`src/rtl/cond_if.sv`:
```
// Port bundle between the ALU/control FSM and the CR16 condition-code unit.
interface cond_if #(
    parameter int P_WIDTH = 16
);
    logic               I_STATUS_WE;
    logic [4:0]         I_STATUS_MASK;
    logic [4:0]         I_STATUS;
    logic               I_EVAL_VALID;
    logic [3:0]         I_COND;
    logic               I_HOLD;
    logic [4:0]         O_FLAGS;
    logic               O_VALID;
    logic               O_TAKEN;
    logic [P_WIDTH-1:0] O_SCOND;

    modport master (
        output I_STATUS_WE, I_STATUS_MASK, I_STATUS, I_EVAL_VALID, I_COND, I_HOLD,
        input  O_FLAGS, O_VALID, O_TAKEN, O_SCOND
    );

    modport slave (
        input  I_STATUS_WE, I_STATUS_MASK, I_STATUS, I_EVAL_VALID, I_COND, I_HOLD,
        output O_FLAGS, O_VALID, O_TAKEN, O_SCOND
    );
endinterface

```
`src/rtl/cond_unit.sv`:
```
// CR16 condition-code unit: masked flag register plus registered Bcond/Jcond/Scond evaluation.
// Optional macro COND_BYPASS_EN: a request in the same cycle as a flag write sees the written flags.
//
// state    | meaning
// S_IDLE   | no result presented, O_VALID=0
// S_RESULT | result of the last accepted request presented, O_VALID=1
module cond_unit #(
    parameter int P_WIDTH = 16
) (
    input  logic   I_CLK,
    input  logic   I_RESET,
    cond_if.slave  bus
);
    localparam int F_C = 0;
    localparam int F_L = 1;
    localparam int F_F = 2;
    localparam int F_Z = 3;
    localparam int F_N = 4;

    typedef enum logic {
        S_IDLE,
        S_RESULT
    } state_t;

    state_t     state_q, state_d;
    logic [4:0] flags_q, flags_d;
    logic       taken_q, taken_d;
    logic [4:0] eval_flags;

    function automatic logic cond_true(input logic [4:0] f, input logic [3:0] cond);
        logic r;
        r = 1'b0;
        case (cond)
            4'd0:  r = f[F_Z];
            4'd1:  r = !f[F_Z];
            4'd2:  r = f[F_C];
            4'd3:  r = !f[F_C];
            4'd4:  r = f[F_L];
            4'd5:  r = !f[F_L];
            4'd6:  r = f[F_N];
            4'd7:  r = !f[F_N];
            4'd8:  r = f[F_F];
            4'd9:  r = !f[F_F];
            4'd10: r = !f[F_L] && !f[F_Z];
            4'd11: r = f[F_L] || f[F_Z];
            4'd12: r = !f[F_N] && !f[F_Z];
            4'd13: r = f[F_N] || f[F_Z];
            4'd14: r = 1'b1;
            default: r = 1'b0;
        endcase
        return r;
    endfunction

    always_comb begin
        flags_d = flags_q;
        if (bus.I_STATUS_WE) begin
            flags_d = (flags_q & ~bus.I_STATUS_MASK) | (bus.I_STATUS & bus.I_STATUS_MASK);
        end
    end

`ifdef COND_BYPASS_EN
    assign eval_flags = flags_d;
`else
    assign eval_flags = flags_q;
`endif

    // Hold freezes the result path only; the flag register keeps tracking the ALU.
    always_comb begin
        state_d = state_q;
        taken_d = taken_q;
        if (!bus.I_HOLD) begin
            if (bus.I_EVAL_VALID) begin
                state_d = S_RESULT;
                taken_d = cond_true(eval_flags, bus.I_COND);
            end else begin
                state_d = S_IDLE;
                taken_d = 1'b0;
            end
        end
    end

    always_ff @(posedge I_CLK or posedge I_RESET) begin
        if (I_RESET) begin
            state_q <= S_IDLE;
            flags_q <= 5'b0;
            taken_q <= 1'b0;
        end else begin
            state_q <= state_d;
            flags_q <= flags_d;
            taken_q <= taken_d;
        end
    end

    assign bus.O_FLAGS = flags_q;
    assign bus.O_VALID = (state_q == S_RESULT);
    assign bus.O_TAKEN = taken_q;
    assign bus.O_SCOND = {{(P_WIDTH-1){1'b0}}, taken_q};
endmodule

```
`src/flat_wrapper.sv`:
```
// flat-port wrapper written by rule: the top's interface ports become plain ports
module cond_unit_flat 
#(
    parameter int P_WIDTH = 16
)
  (I_CLK, I_RESET, bus_I_STATUS_WE, bus_I_STATUS_MASK, bus_I_STATUS, bus_I_EVAL_VALID, bus_I_COND, bus_I_HOLD, bus_O_FLAGS, bus_O_VALID, bus_O_TAKEN, bus_O_SCOND);
  cond_if #(.P_WIDTH(P_WIDTH)) bus_i ();
  input  logic I_CLK;
  input  logic I_RESET;
  input wire logic [$bits(bus_i.I_STATUS_WE)-1:0] bus_I_STATUS_WE;
  input wire logic [$bits(bus_i.I_STATUS_MASK)-1:0] bus_I_STATUS_MASK;
  input wire logic [$bits(bus_i.I_STATUS)-1:0] bus_I_STATUS;
  input wire logic [$bits(bus_i.I_EVAL_VALID)-1:0] bus_I_EVAL_VALID;
  input wire logic [$bits(bus_i.I_COND)-1:0] bus_I_COND;
  input wire logic [$bits(bus_i.I_HOLD)-1:0] bus_I_HOLD;
  output wire logic [$bits(bus_i.O_FLAGS)-1:0] bus_O_FLAGS;
  output wire logic [$bits(bus_i.O_VALID)-1:0] bus_O_VALID;
  output wire logic [$bits(bus_i.O_TAKEN)-1:0] bus_O_TAKEN;
  output wire logic [$bits(bus_i.O_SCOND)-1:0] bus_O_SCOND;
  assign bus_i.I_STATUS_WE = bus_I_STATUS_WE;
  assign bus_i.I_STATUS_MASK = bus_I_STATUS_MASK;
  assign bus_i.I_STATUS = bus_I_STATUS;
  assign bus_i.I_EVAL_VALID = bus_I_EVAL_VALID;
  assign bus_i.I_COND = bus_I_COND;
  assign bus_i.I_HOLD = bus_I_HOLD;
  assign bus_O_FLAGS = bus_i.O_FLAGS;
  assign bus_O_VALID = bus_i.O_VALID;
  assign bus_O_TAKEN = bus_i.O_TAKEN;
  assign bus_O_SCOND = bus_i.O_SCOND;
  cond_unit #(.P_WIDTH(P_WIDTH)) u_core (.I_CLK(I_CLK), .I_RESET(I_RESET), .bus(bus_i));
endmodule
```
`config.mk`:
```
export PLATFORM = asap7
export DESIGN_NAME = cond_unit_flat
export DESIGN_NICKNAME = d
export VERILOG_FILES = /design/src/rtl/cond_if.sv /design/src/rtl/cond_unit.sv /design/src/flat_wrapper.sv
export SDC_FILE = /design/constraint.sdc
export NUM_CORES = 1
export LEC_CHECK = 0
export BUFFER_PORTS_ARGS = -buffer_cell BUFx2_ASAP7_75t_R
export CORE_MARGIN = 3
export CORE_UTILIZATION = 38
export CORNER = BC
export DETAILED_ROUTE_END_ITERATION = 8
export PLACE_DENSITY_LB_ADDON = 0.12
export REMOVE_ABC_BUFFERS = 1
export SLEW_MARGIN = 40
export SYNTH_ARGS = -nofsm -noshare
export SYNTH_HDL_FRONTEND = slang
export SYNTH_SLANG_ARGS = --single-unit
export TNS_END_PERCENT = 10
```
`constraint.sdc`:
```
# times in ps, capacitances in fF
create_clock -name I_CLK -period 145 [get_ports I_CLK]
set_input_delay 21.75 -clock I_CLK [delete_from_list [all_inputs] [get_ports I_CLK]]
set_output_delay 21.75 -clock I_CLK [all_outputs]
set_load 2 [all_outputs]
```
# Yosys cells after proc, flatten, opt, wreduce, memory -nomap -nowiden
# Index checks and enable logic that the tools add are counted.
# word_totals
ff_bits	7
in_bits	19
output_inout_bits	23
word_cells	34
# classes
eq_ne	14
muxes	3
bitwise	4
n_reduce_logical	10
# op_table
cell	count
$eq 4x4->1 const B	7
$eq 4x3->1 const B	4
$pmux 1 s15	1
$and 5x5->5	2
$eq 4x2->1 const B	2
$logic_not 1->1	5
$not 5->5	1
$or 5x5->5	1
$eq 4x1->1 const B	1
$logic_not 4->1	1
$logic_and 1x1->1	2
$logic_or 1x1->1	2
$mux 1	2

# Depth between registers and ports, before layout
# Gate-level depths: netlist of run 1.
# logic_depth
ltp_word	4
mapped_depth	5
mapped_depth_nobuf	5

# Least setup slack after synthesis of run 1
# OpenSTA, ideal clock, no wires.
# synth_timing
kind	register -> register
from	register u_core.flags_q[3] (netlist: u_core.bus.O_FLAGS[3])
to	register u_core.taken_q (netlist: u_core.bus.O_TAKEN)
setup_time_ps	14.8
arrival_time_ps	135.3
required_ps	130.2
slack_ps	-5.1
path_stages_with_launch	6
n_path_buf	0
period_less_slack_ps	150.1
path_cell_list	DFFASRHQNx1 -> AND3x1 -> AO21x1 -> XOR2x2 -> OA211x2 -> AO221x2
# synth_via
elab_chain_cells	4
word_cells_on_any_way	7
classes_between	2 x mux; 5 x reduce/logical
# synth_rtl
element	line	source
start, declared	cond_unit.sv:26	logic [4:0] flags_q, flags_d;
start signal, assigned	cond_unit.sv:89	flags_q <= flags_d;
$logic_not 1->1	cond_unit.sv:35, cond_unit.sv:44, cond_unit.sv:46	
$logic_and 1x1->1, on equally long branches	cond_unit.sv:46, cond_unit.sv:44	
$pmux 1 s15 *	cond_unit.sv:33	case (cond)
$mux 1 *	cond_unit.sv:72	if (bus.I_EVAL_VALID) begin
end signal, assigned	cond_unit.sv:90	taken_q <= taken_d;
end, declared	cond_unit.sv:27	logic taken_q, taken_d;
# Mark *: on every way between the ends. The rest lies on a longest branch, timed or not.
# A chain may end at the register's enable or synchronous reset.

# Worst setup path after layout of run 1
# Ends and elaborated chain as after synthesis.

==> reports/qor.yml, run 1 <==
final_layout:
  regArea_sq_um: 2.65
  multi_input_area_sq_um: 3.60
  fin_nets: 129
  final.fill_count: 130
  final_common_cell: "BUFx2"
  final_cell_mix: "BUFx2 (30), TIELOx1 (15), INVx1 (10)"
  antenna_cells: 0
  syn_to_final_growth_pct: 36.9
  drive_above_1_share: 0.450
critical_path:
  reg2reg_depth: 5
  crit_type: "flop to flop"
  crit_fanout: 3
  cp-end-kind: "flop"
  rrSetupSlack_ps: -10
  cp_slowest_stage_delay_ps: 50
  critPathRequiredTime_ps: 160
  crit_slowest_cell: "DFFASRHQNx1"
  crit_path_cell_trace: "AND3x1 > AO21x1 > XOR2x2 > OA211x2 > AO221x2"
  regToRegStartpoint: "u_core.bus.O_FLAGS[3]$_DFFE_PP0P_"
  startpoint_type: "flop"
  r2r-end: "u_core.bus.O_TAKEN$_DFFE_PP0N_"
  crit_arrival_ps: 169
sta:
  tightest_slew_ps: 45.5
  slew_viol_final: 0
  setup_ws_ps: -9.57
  clock_skew_ps: 1.06
  fin_crit_sh: 1.07
  max_freq_mhz: 6470
  setup_violations: 1
  fin_hold_ws_ps: 1.35
  grt_setup_unrepaired: "yes"
  hold_viol: 0
  slew_headroom: 0.858
  finalCriticalPeriod_ps: 155
  finalSetupTns_ps: -9.57
clock_tree:
  ctsLongestPathBuffers: 2
  clk_latency_ps: 28
  cts_buffers: 3
  post-cts-setup-buffers: 0
  cts_resized: 0
  cts.clk_slew.worst_paths_ps: 12
  cts_max_level: 1
  cts_tree: "done"
  numClockSinks: 7
  clock-root-buffer: "BUFx2"
synth:
  ys_ff_latch: 7
  yosysSeqAreaShare: 0.324
  ys.flop_type: "DFFASRHQNx1"
  syn-cell-area_sq_um: 8.18
  ys_warn_count: 1
  syn_avg_cell_area_sq_um: 0.112
  async_flop_share: 1.00
  ys_types: 20
  netlist_instances: 73
die:
  core-area_sq_um: 19.8
  die_area_sq_um: 113
  die_w_microns: 10.6
  ios: 42
  start_util: 0.412
  row_count: 16
  die_h_microns: 10.6
global_route:
  grt_pass1_vias: 704
  track_usage: 0.0272
  grt_pass1_wl_microns: 361
  grt_max_degree: 11
  grt_overflow: 0
place:
  port_buffers: 26
  routabilityCongestion: 0.446
  dpl.hpwl_microns: 229
route:
  antenna_left: 0
  via_count: 645
  drt_wl_total_microns: 249
  drt_iter0_drc: 15
  drc_errors: 0
  drt-wirelength-per-cell_microns: 1.77
  viasPerCell: 4.57
  dr.pass1.iters: 2
pwr:
  ir_drop_v: 0.00501
  power_density_nw_per_um2: 22200
  fin_total_pwr_mw: 0.249
  p_leak_nw: 5.31
hold_path:
  holdCritPathClass: "input pin to async pin"
outcome:
  violations: "negative setup slack"
  status: "complete, but fails checks"
flow_run:
  max_cap_viol_count: 0
## cells by family after synthesis
family	after synthesis	share of synthesized area
AO/OA/AOI/OAI	18	0.219
XOR/XNOR	3	0.0606
buffers and inverters	29	0.225
flip-flops	7	0.324
other	2	0.0107
AND/OR/NAND/NOR	14	0.160
## where the power goes
part | leakage (nW) | internal (mW) | switching [mW]
combinational | 4.29 | 0.0547 | 0.0488
sequential | 0.839 | 0.0729 | 0.00679
clock | 0.174 | 0.0364 | 0.0294
## cell usage after synthesis, types with 2 or more instances
| cell | count | area (sq um) |
|---|---|---|
| BUFx2 | 17 | 1.24 |
| INVx1 | 10 | 0.437 |
| AO21x1 | 9 | 0.787 |
| DFFASRHQNx1 | 7 | 2.65 |
| NAND2x1 | 7 | 0.612 |
| OA21x2 | 6 | 0.612 |
| AND2x2 | 2 | 0.175 |
| AND3x1 | 2 | 0.175 |
| OA211x2 | 2 | 0.233 |
## state kept, by name, summed over array words and instances, names as in the netlist
signal and count:
u_core.bus.O_VALID 1, u_core.bus.O_FLAGS 5, u_core.bus.O_TAKEN 1
## cell type report
type	count	share of cell area
multi-input combinational	35	0.322
sequential	7	0.237
timing repair buffer	29	0.193
tie	22	0.0859
tap	32	0.0833
inverter	12	0.0534
clock buffer	4	0.0260
## worst max path at each step
stage,cells after the start,end,startpoint
after floorplan,5,u_core.bus.O_TAKEN$_DFFE_PP0N_,u_core.bus.O_FLAGS[3]$_DFFE_PP0P_
after global placement,5,u_core.bus.O_TAKEN$_DFFE_PP0N_,u_core.bus.O_FLAGS[3]$_DFFE_PP0P_
after detailed placement,5,u_core.bus.O_TAKEN$_DFFE_PP0N_,u_core.bus.O_FLAGS[3]$_DFFE_PP0P_
after CTS,5,u_core.bus.O_TAKEN$_DFFE_PP0N_,u_core.bus.O_FLAGS[3]$_DFFE_PP0P_
after global routing,5,u_core.bus.O_TAKEN$_DFFE_PP0N_,u_core.bus.O_FLAGS[3]$_DFFE_PP0P_
final,5,u_core.bus.O_TAKEN$_DFFE_PP0N_,u_core.bus.O_FLAGS[3]$_DFFE_PP0P_
## critical path: cells and delay by family (launching register included)
kind	cells	cell delay, ps
DFF	1	50
xor gates and xnor gates	1	24
AOI/OAI and AO/OA	3	46
and+or+nand+nor	1	21
## metal layers
| metal | GRT usage | vias to the layer above | wire (microns) |
|---|---|---|---|
| M4 | 0.0321 | 19 | 59 |
| M7 | 0 | - | 0 |
| M3 | 0.0386 | 45 | 81 |
| M5 | 0.0284 | 0 | 36 |
| M1 | - | 263 | - |
| M2 | 0.0405 | 318 | 72 |
| M6 | 0 | 0 | 0 |
## timing repair
action / 4_1_cts / 5_1_grt
gates cloned: 0 / 0
setup endpoints to repair: 1 / 1
hold buffers: 0 / 0
## metrics by stage
stage,instances,instance area (sq um),utilization,setup slack [ps]
2_1_floorplan,76,7.81,-,-5.16
3_3_place_gp,137,10.9,0.550,-5.85
3_5_place_dp,137,10.9,0.550,-7.54
4_1_cts,141,11.2,0.565,-9.91
5_1_grt,141,11.2,0.565,-10.8
6_report,141,11.2,0.565,-9.57
No activity file was read; power rests on OpenSTA's default activity.
==> inputs of run 2 (changes only) <==
- REMOVE_ABC_BUFFERS: 1 -> unset
==> run 2 against run 1 <==
The run still ends with negative setup slack unresolved. Highest routed layer unchanged. Die area did not move. Register-to-register slack barely moved. Worst setup slack improved by 1.1 ps. Wire length fell by 3.6%. Utilization did not move. Sequential cell count did not move. Sequential power barely moved. Critical path type unchanged.
==> reports/qor.yml, run 2 (synthesis gave the netlist of run 1 again) <==
sta:
  fin_crit_sh: 1.06  # was 1.07
  hold_viol: 0  # unchanged
  clock_skew_ps: 0.440  # was 1.06 ps
  setup_ws_ps: -8.49  # was -9.57 ps
  setup_violations: 1  # unchanged
  tightest_slew_ps: 42.6  # was 45.5 ps
  grt_setup_unrepaired: "yes"  # unchanged
  finalCriticalPeriod_ps: 153  # was 155 ps
  slew_viol_final: 0  # unchanged
  max_freq_mhz: 6520  # was 6470 MHz
  slew_headroom: 0.867  # was 0.858
route:
  drc_errors: 0  # unchanged
  dr.pass1.iters: 2  # unchanged
  via_count: 653  # was 645
  drt_wl_total_microns: 240  # was 249 microns
  drt-wirelength-per-cell_microns: 1.70  # was 1.77 microns
  drt_iter0_drc: 14  # was 15
  viasPerCell: 4.63  # was 4.57
  antenna_left: 0  # unchanged
place:
  port_buffers: 26  # unchanged
  routabilityCongestion: 0.479  # was 0.446
  dp_slack_ps: -8.09  # was -7.54 ps
  dp_cells: 137  # unchanged
  dpl.hpwl_microns: 227  # was 229 microns
die:
  core-area_sq_um: 19.8  # unchanged
  row_count: 16  # unchanged
  die_h_microns: 10.6  # unchanged
  die_w_microns: 10.6  # unchanged
  die_area_sq_um: 113  # unchanged
  ios: 42  # unchanged
  start_util: 0.412  # unchanged
critical_path:
  startpoint_type: "flop"  # unchanged
  crit_type: "flop to flop"  # unchanged
  crit_fanout: 3  # unchanged
  cp-end-kind: "flop"  # unchanged
  critPathRequiredTime_ps: 159  # was 160 ps
  crit_arrival_ps: 168  # was 169 ps
clock_tree:
  cts_resized: 0  # unchanged
  cts_max_level: 1  # unchanged
  cts_buffers: 3  # unchanged
  cts.clk_slew.worst_paths_ps: 11  # was 12 ps
  clock-root-buffer: "BUFx2"  # unchanged
  ctsLongestPathBuffers: 2  # unchanged
  cts_tree: "done"  # unchanged
  post-cts-setup-buffers: 0  # unchanged
  clk_latency_ps: 27  # was 28 ps
  numClockSinks: 7  # unchanged
final_layout:
  antenna_cells: 0  # unchanged
  drive_above_1_share: 0.450  # unchanged
  syn_to_final_growth_pct: 36.9  # unchanged
  final_core_util: 0.565  # unchanged
  fin_nets: 129  # unchanged
  instances_no_fill: 141  # unchanged
  final_cell_mix: "BUFx2 (30), TIELOx1 (15), INVx1 (10)"  # unchanged
  largest_reg_flops: 5  # unchanged
  final_common_cell: "BUFx2"  # unchanged
global_route:
  grt_max_degree: 11  # unchanged
  grt_pass1_wl_microns: 349  # was 361 microns
  grt_overflow: 0  # unchanged
  track_usage: 0.0264  # was 0.0272
  grt_pass1_vias: 680  # was 704
pwr:
  p_leak_nw: 5.31  # about the same
  p_seq_frac: 0.324  # was 0.320
  p_sw_frac: 0.333  # was 0.341
  internal_power_mw: 0.164  # about the same
  clock_power_share: 0.254  # was 0.264
  p_sw_mw: 0.0820  # was 0.0850 mW
  ir_drop_v: 0.00626  # was 0.00501 V
  power_density_nw_per_um2: 22000  # was 22,200 nW/um^2
  power_frac_comb: 0.421  # was 0.416
outcome:
  violations: "negative setup slack"  # unchanged
  status: "complete, but fails checks"  # unchanged
hold_path:
  holdCritPathClass: "input pin to async pin"  # unchanged
flow_run:
  max_cap_viol_count: 0  # unchanged
==> run 2: cell counts in the layout (fill, tap and decap cells not counted) <==
Identical to the previous run, type by type.
==> run 2: per-layer routing <==
metal	part of all wire	routed length [microns]	vias up	track usage
M5	0.13	32	0	0.0208
M4	0.26	62	24	0.0396
M3	0.36	87	51	0.0431
M7	0	0	-	0
M1	-	-	264	-
M2	0.24	58	314	0.0309
M6	0	0	0	0
==> run 2: power by group through the flow <==
stage	clock [mW]	combinational [mW]	sequential (mW)
4_1_cts	0.0638	0.105	0.0799
3_5_place_dp	0	0.104	0.0811
6_report	0.0625	0.104	0.0798
3_3_place_gp	0	0.104	0.0810
2_1_floorplan	0	0.0766	0.0807
5_1_grt	0.0663	0.110	0.0804
==> run 2: worst max-delay path: stages, from the launching register on <==
cell	delay [ps]
DFFASRHQNx1	50
AND3x1	18
AO21x1	16
XOR2x2	23
OA211x2	18
AO221x2	15
==> run 2: stage by stage <==
step	area (sq um)	power, mW	hold slack (ps)	setup TNS (ps)
2_1_floorplan	9.05	0.157	19.2	-5.15
3_3_place_gp	10.9	0.185	30.3	-5.95
3_5_place_dp	10.9	0.185	30.3	-8.09
4_1_cts	11.2	0.248	1.48	-9.14
5_1_grt	11.2	0.257	1.68	-12.1
6_report	11.2	0.246	1.29	-8.49
==> run 2: final timing paths <==
check	slack [ps]	cells past startpoint	from	to
worst max-delay path	-8	5	u_core.bus.O_FLAGS[3]$_DFFE_PP0P_	u_core.bus.O_TAKEN$_DFFE_PP0N_
worst min-delay path	1	2	I_RESET	u_core.bus.O_FLAGS[2]$_DFFE_PP0P_
worst max register to register	-8	5	u_core.bus.O_FLAGS[3]$_DFFE_PP0P_	u_core.bus.O_TAKEN$_DFFE_PP0N_
worst min register to register	47	2	u_core.bus.O_VALID$_DFFE_PP0N_	u_core.bus.O_VALID$_DFFE_PP0N_
max in group asynchronous	134	2	I_RESET	u_core.bus.O_FLAGS[4]$_DFFE_PP0P_
min in group I_CLK	8	2	bus_I_STATUS[2]	u_core.bus.O_FLAGS[2]$_DFFE_PP0P_
==> run 2: layout make-up <==
class	count	area [sq um]
Tap cell	32	0.933
Tie cell	22	0.962
Fill cell	117	8.63
Multi-Input combinational cell	35	3.60
Clock buffer	4	0.292
Timing Repair Buffer	29	2.16
Inverter	12	0.598
Sequential cell	7	2.65
==> run 2: timing repair <==
item | 4_1_cts | 5_1_grt
endpoints found under the hold margin | 0 | 0
setup endpoints to repair | 1 | 1
pin swaps | 0 | 2
hold buffers | 0 | 0
==> inputs of run 3 (changes only) <==
--- a/config.mk
+++ b/config.mk
@@ -8,3 +8,2 @@
 export BUFFER_PORTS_ARGS = -buffer_cell BUFx2_ASAP7_75t_R
-export CORE_MARGIN = 3
 export CORE_UTILIZATION = 38
==> constraint.sdc (replaced) <==
# times in ps, capacitances in fF
create_clock -name I_CLK -period 145 [get_ports I_CLK]
set_input_delay 7.25 -clock I_CLK [delete_from_list [all_inputs] [get_ports I_CLK]]
set_output_delay 7.25 -clock I_CLK [all_outputs]
set_load 2 [all_outputs]
==> run 3 against run 2 <==
The run still ends with negative setup slack unresolved. Maximum frequency is 0.27% lower. Sequential share of layout area down 1.8 points. Final area rose by 8.5%. Register-to-register slack is essentially flat. Global-route usage increased by 2.7 points. Final cell count is 9.2% higher. Combinational power rose by 11%. Clock power down 0.8%. Sequential cell count did not move. Hold slack better by 5.1 ps. Clock skew grew 0.58 ps.
==> reports/qor.yml, run 3 (synthesis gave the netlist of run 1 again) <==
outcome:
  status: "complete, but fails checks"  # unchanged
  violations: "negative setup slack"  # unchanged
clock_tree:
  cts_tree: "done"  # unchanged
  cts_buffers: 3  # unchanged
  clk_latency_ps: 27  # about the same
  cts.clk_slew.worst_paths_ps: 10  # was 11 ps
  clock-root-buffer: "BUFx2"  # unchanged
  cts_resized: 0  # unchanged
  cts_max_level: 1  # unchanged
  ctsLongestPathBuffers: 2  # unchanged
  numClockSinks: 7  # unchanged
route:
  drt_wl_total_microns: 166  # was 240 microns
  m4_length_microns: 31  # was 62 microns
  top_layer_used: "M5"  # unchanged
  drt_iter0_drc: 5  # was 14
  viasPerCell: 4.49  # was 4.63
  drc_errors: 0  # unchanged
  dr.pass1.iters: 2  # unchanged
  drt-wirelength-per-cell_microns: 1.08  # was 1.70 microns
  routedLengthm2_microns: 42  # was 58 microns
  antenna_left: 0  # unchanged
  via_count: 692  # was 653
  dr_wl_m3_microns: 74  # was 87 microns
critical_path:
  crit_path_cell_trace: "AND3x1 > AO21x1 > XOR2x2 > OA211x2 > AO221x2"  # unchanged
  crit_type: "flop to flop"  # unchanged
  startpoint_type: "flop"  # unchanged
  path_buf_inv: 0  # unchanged
  crit_arrival_ps: 168  # about the same
  rrSetupSlack_ps: -9  # was -8 ps
  crit_slowest_cell: "DFFASRHQNx1"  # unchanged
  cp_slowest_stage_delay_ps: 50  # about the same
  cp_top_family: "flip-flops"  # unchanged
  crit_fanout: 3  # unchanged
  critPathRequiredTime_ps: 159  # about the same
  cp-end-kind: "flop"  # unchanged
sta:
  fin_hold_ws_ps: 6.43  # was 1.29 ps
  tightest_slew_ps: 41.3  # was 42.6 ps
  hold_viol: 0  # unchanged
  setup_violations: 1  # unchanged
  finalCriticalPeriod_ps: 154  # was 153 ps
  clock_skew_ps: 1.02  # was 0.440 ps
  setup_ws_ps: -8.91  # was -8.49 ps
  grt_setup_unrepaired: "yes"  # unchanged
  max_freq_mhz: 6500  # was 6520 MHz
  slew_headroom: 0.871  # was 0.867
  fin_crit_sh: 1.06  # about the same
  finalSetupTns_ps: -8.91  # was -8.49 ps
  slew_viol_final: 0  # unchanged
global_route:
  grt_pass1_wl_microns: 283  # was 349 microns
  track_usage: 0.0531  # was 0.0264
  grt_overflow: 0  # unchanged
  grt_max_degree: 11  # unchanged
  grt_pass1_vias: 767  # was 680
final_layout:
  regArea_sq_um: 2.65  # unchanged
  drive_above_1_share: 0.508  # was 0.450
  syn_to_final_growth_pct: 48.5  # was 36.9%
  final.fill_count: 142  # was 117
  fin_nets: 142  # was 129
  final_common_cell: "BUFx2"  # unchanged
  multi_input_area_sq_um: 3.60  # unchanged
  antenna_cells: 0  # unchanged
  largest_reg_flops: 5  # unchanged
  instances_no_fill: 154  # was 141
  final_cell_mix: "BUFx2 (43), TIELOx1 (15), INVx1 (10)"  # was BUFx2 (30), TIELOx1 (15), INVx1 (10)
place:
  dp_slack_ps: -8.09  # about the same
  dp_cells: 137  # unchanged
  dpl.hpwl_microns: 144  # was 227 microns
  routabilityCongestion: 0.484  # was 0.479
  port_buffers: 26  # unchanged
pwr:
  fin_total_pwr_mw: 0.256  # was 0.246 mW
  p_seq_frac: 0.311  # was 0.324
  p_sw_mw: 0.0833  # was 0.0820 mW
  power_density_nw_per_um2: 21100  # was 22,000 nW/um^2
  internal_power_mw: 0.173  # was 0.164 mW
  p_sw_frac: 0.325  # was 0.333
  power_frac_comb: 0.447  # was 0.421
  ir_drop_v: 0.00661  # was 0.00626 V
  clock_power_share: 0.242  # was 0.254
  p_leak_nw: 5.91  # was 5.31 nW
die:
  die_area_sq_um: 44.1  # was 113 sq um
  core-area_sq_um: 19.8  # unchanged
  start_util: 0.412  # unchanged
  die_w_microns: 6.64  # was 10.6 microns
  ios: 42  # unchanged
  die_h_microns: 6.64  # was 10.6 microns
  row_count: 16  # unchanged
hold_path:
  holdCritPathClass: "input pin to flop"  # was input pin to async pin
flow_run:
  max_cap_viol_count: 0  # unchanged
## run 3: cell types whose count changed in the layout (fill, tap and decap cells not counted)
cell,before,now
BUFx2,30,43
## run 3: routing by layer
metal,vias up,global-route usage
M5,0,0.0432
M1,289,-
M4,21,0.0500
M3,53,0.102
M6,0,0
M2,329,0.0715
M7,-,0
## run 3: worst reg2reg max path: stages (launching register included)
cell and delay (ps):
DFFASRHQNx1 50, AND3x1 21, AO21x1 13, XOR2x2 24, OA211x2 18, AO221x2 16
## run 3: final cells by class
| cell class | count | area share |
|---|---|---|
| clock buffer | 4 | 0.0240 |
| inverter | 12 | 0.0492 |
| multi-input combinational | 35 | 0.297 |
| sequential | 7 | 0.218 |
| tap | 32 | 0.0768 |
| tie | 22 | 0.0792 |
| timing repair buffer | 42 | 0.256 |
## run 3: what timing repair did
item                                    CTS  global route
endpoints found under the hold margin    13             0
endpoints found under the setup margin    1             1
hold buffers                             13             0
setup buffers                             0             0
cloned                                    0             0
## run 3: path summary, 6_finish.rpt
check | end | startpoint | cells after the start
setup / recovery | u_core.bus.O_TAKEN$_DFFE_PP0N_ | u_core.bus.O_FLAGS[3]$_DFFE_PP0P_ | 5
hold reg to reg | u_core.bus.O_VALID$_DFFE_PP0N_ | u_core.bus.O_VALID$_DFFE_PP0N_ | 2
hold / removal | u_core.bus.O_VALID$_DFFE_PP0N_ | bus_I_EVAL_VALID | 3
min in group asynchronous | u_core.bus.O_FLAGS[2]$_DFFE_PP0P_ | I_RESET | 4
setup reg to reg | u_core.bus.O_TAKEN$_DFFE_PP0N_ | u_core.bus.O_FLAGS[3]$_DFFE_PP0P_ | 5
max in group asynchronous | u_core.bus.O_FLAGS[4]$_DFFE_PP0P_ | I_RESET | 4
## run 3: power groups by stage
| stage | registers (mW) | logic [mW] | clock network, mW |
|---|---|---|---|
| final | 0.0798 | 0.115 | 0.0620 |
| after CTS | 0.0800 | 0.115 | 0.0627 |
| after global placement | 0.0810 | 0.102 | 0 |
| after floorplan | 0.0807 | 0.0766 | 0 |
| after global routing | 0.0804 | 0.121 | 0.0668 |
| after detailed placement | 0.0811 | 0.103 | 0 |
## run 3: metrics by stage
step,utilization,cell area [sq um]
floorplan,-,9.05
global placement,0.550,10.9
detailed placement,0.550,10.9
CTS,0.613,12.1
global route,0.613,12.1
finish,0.613,12.1
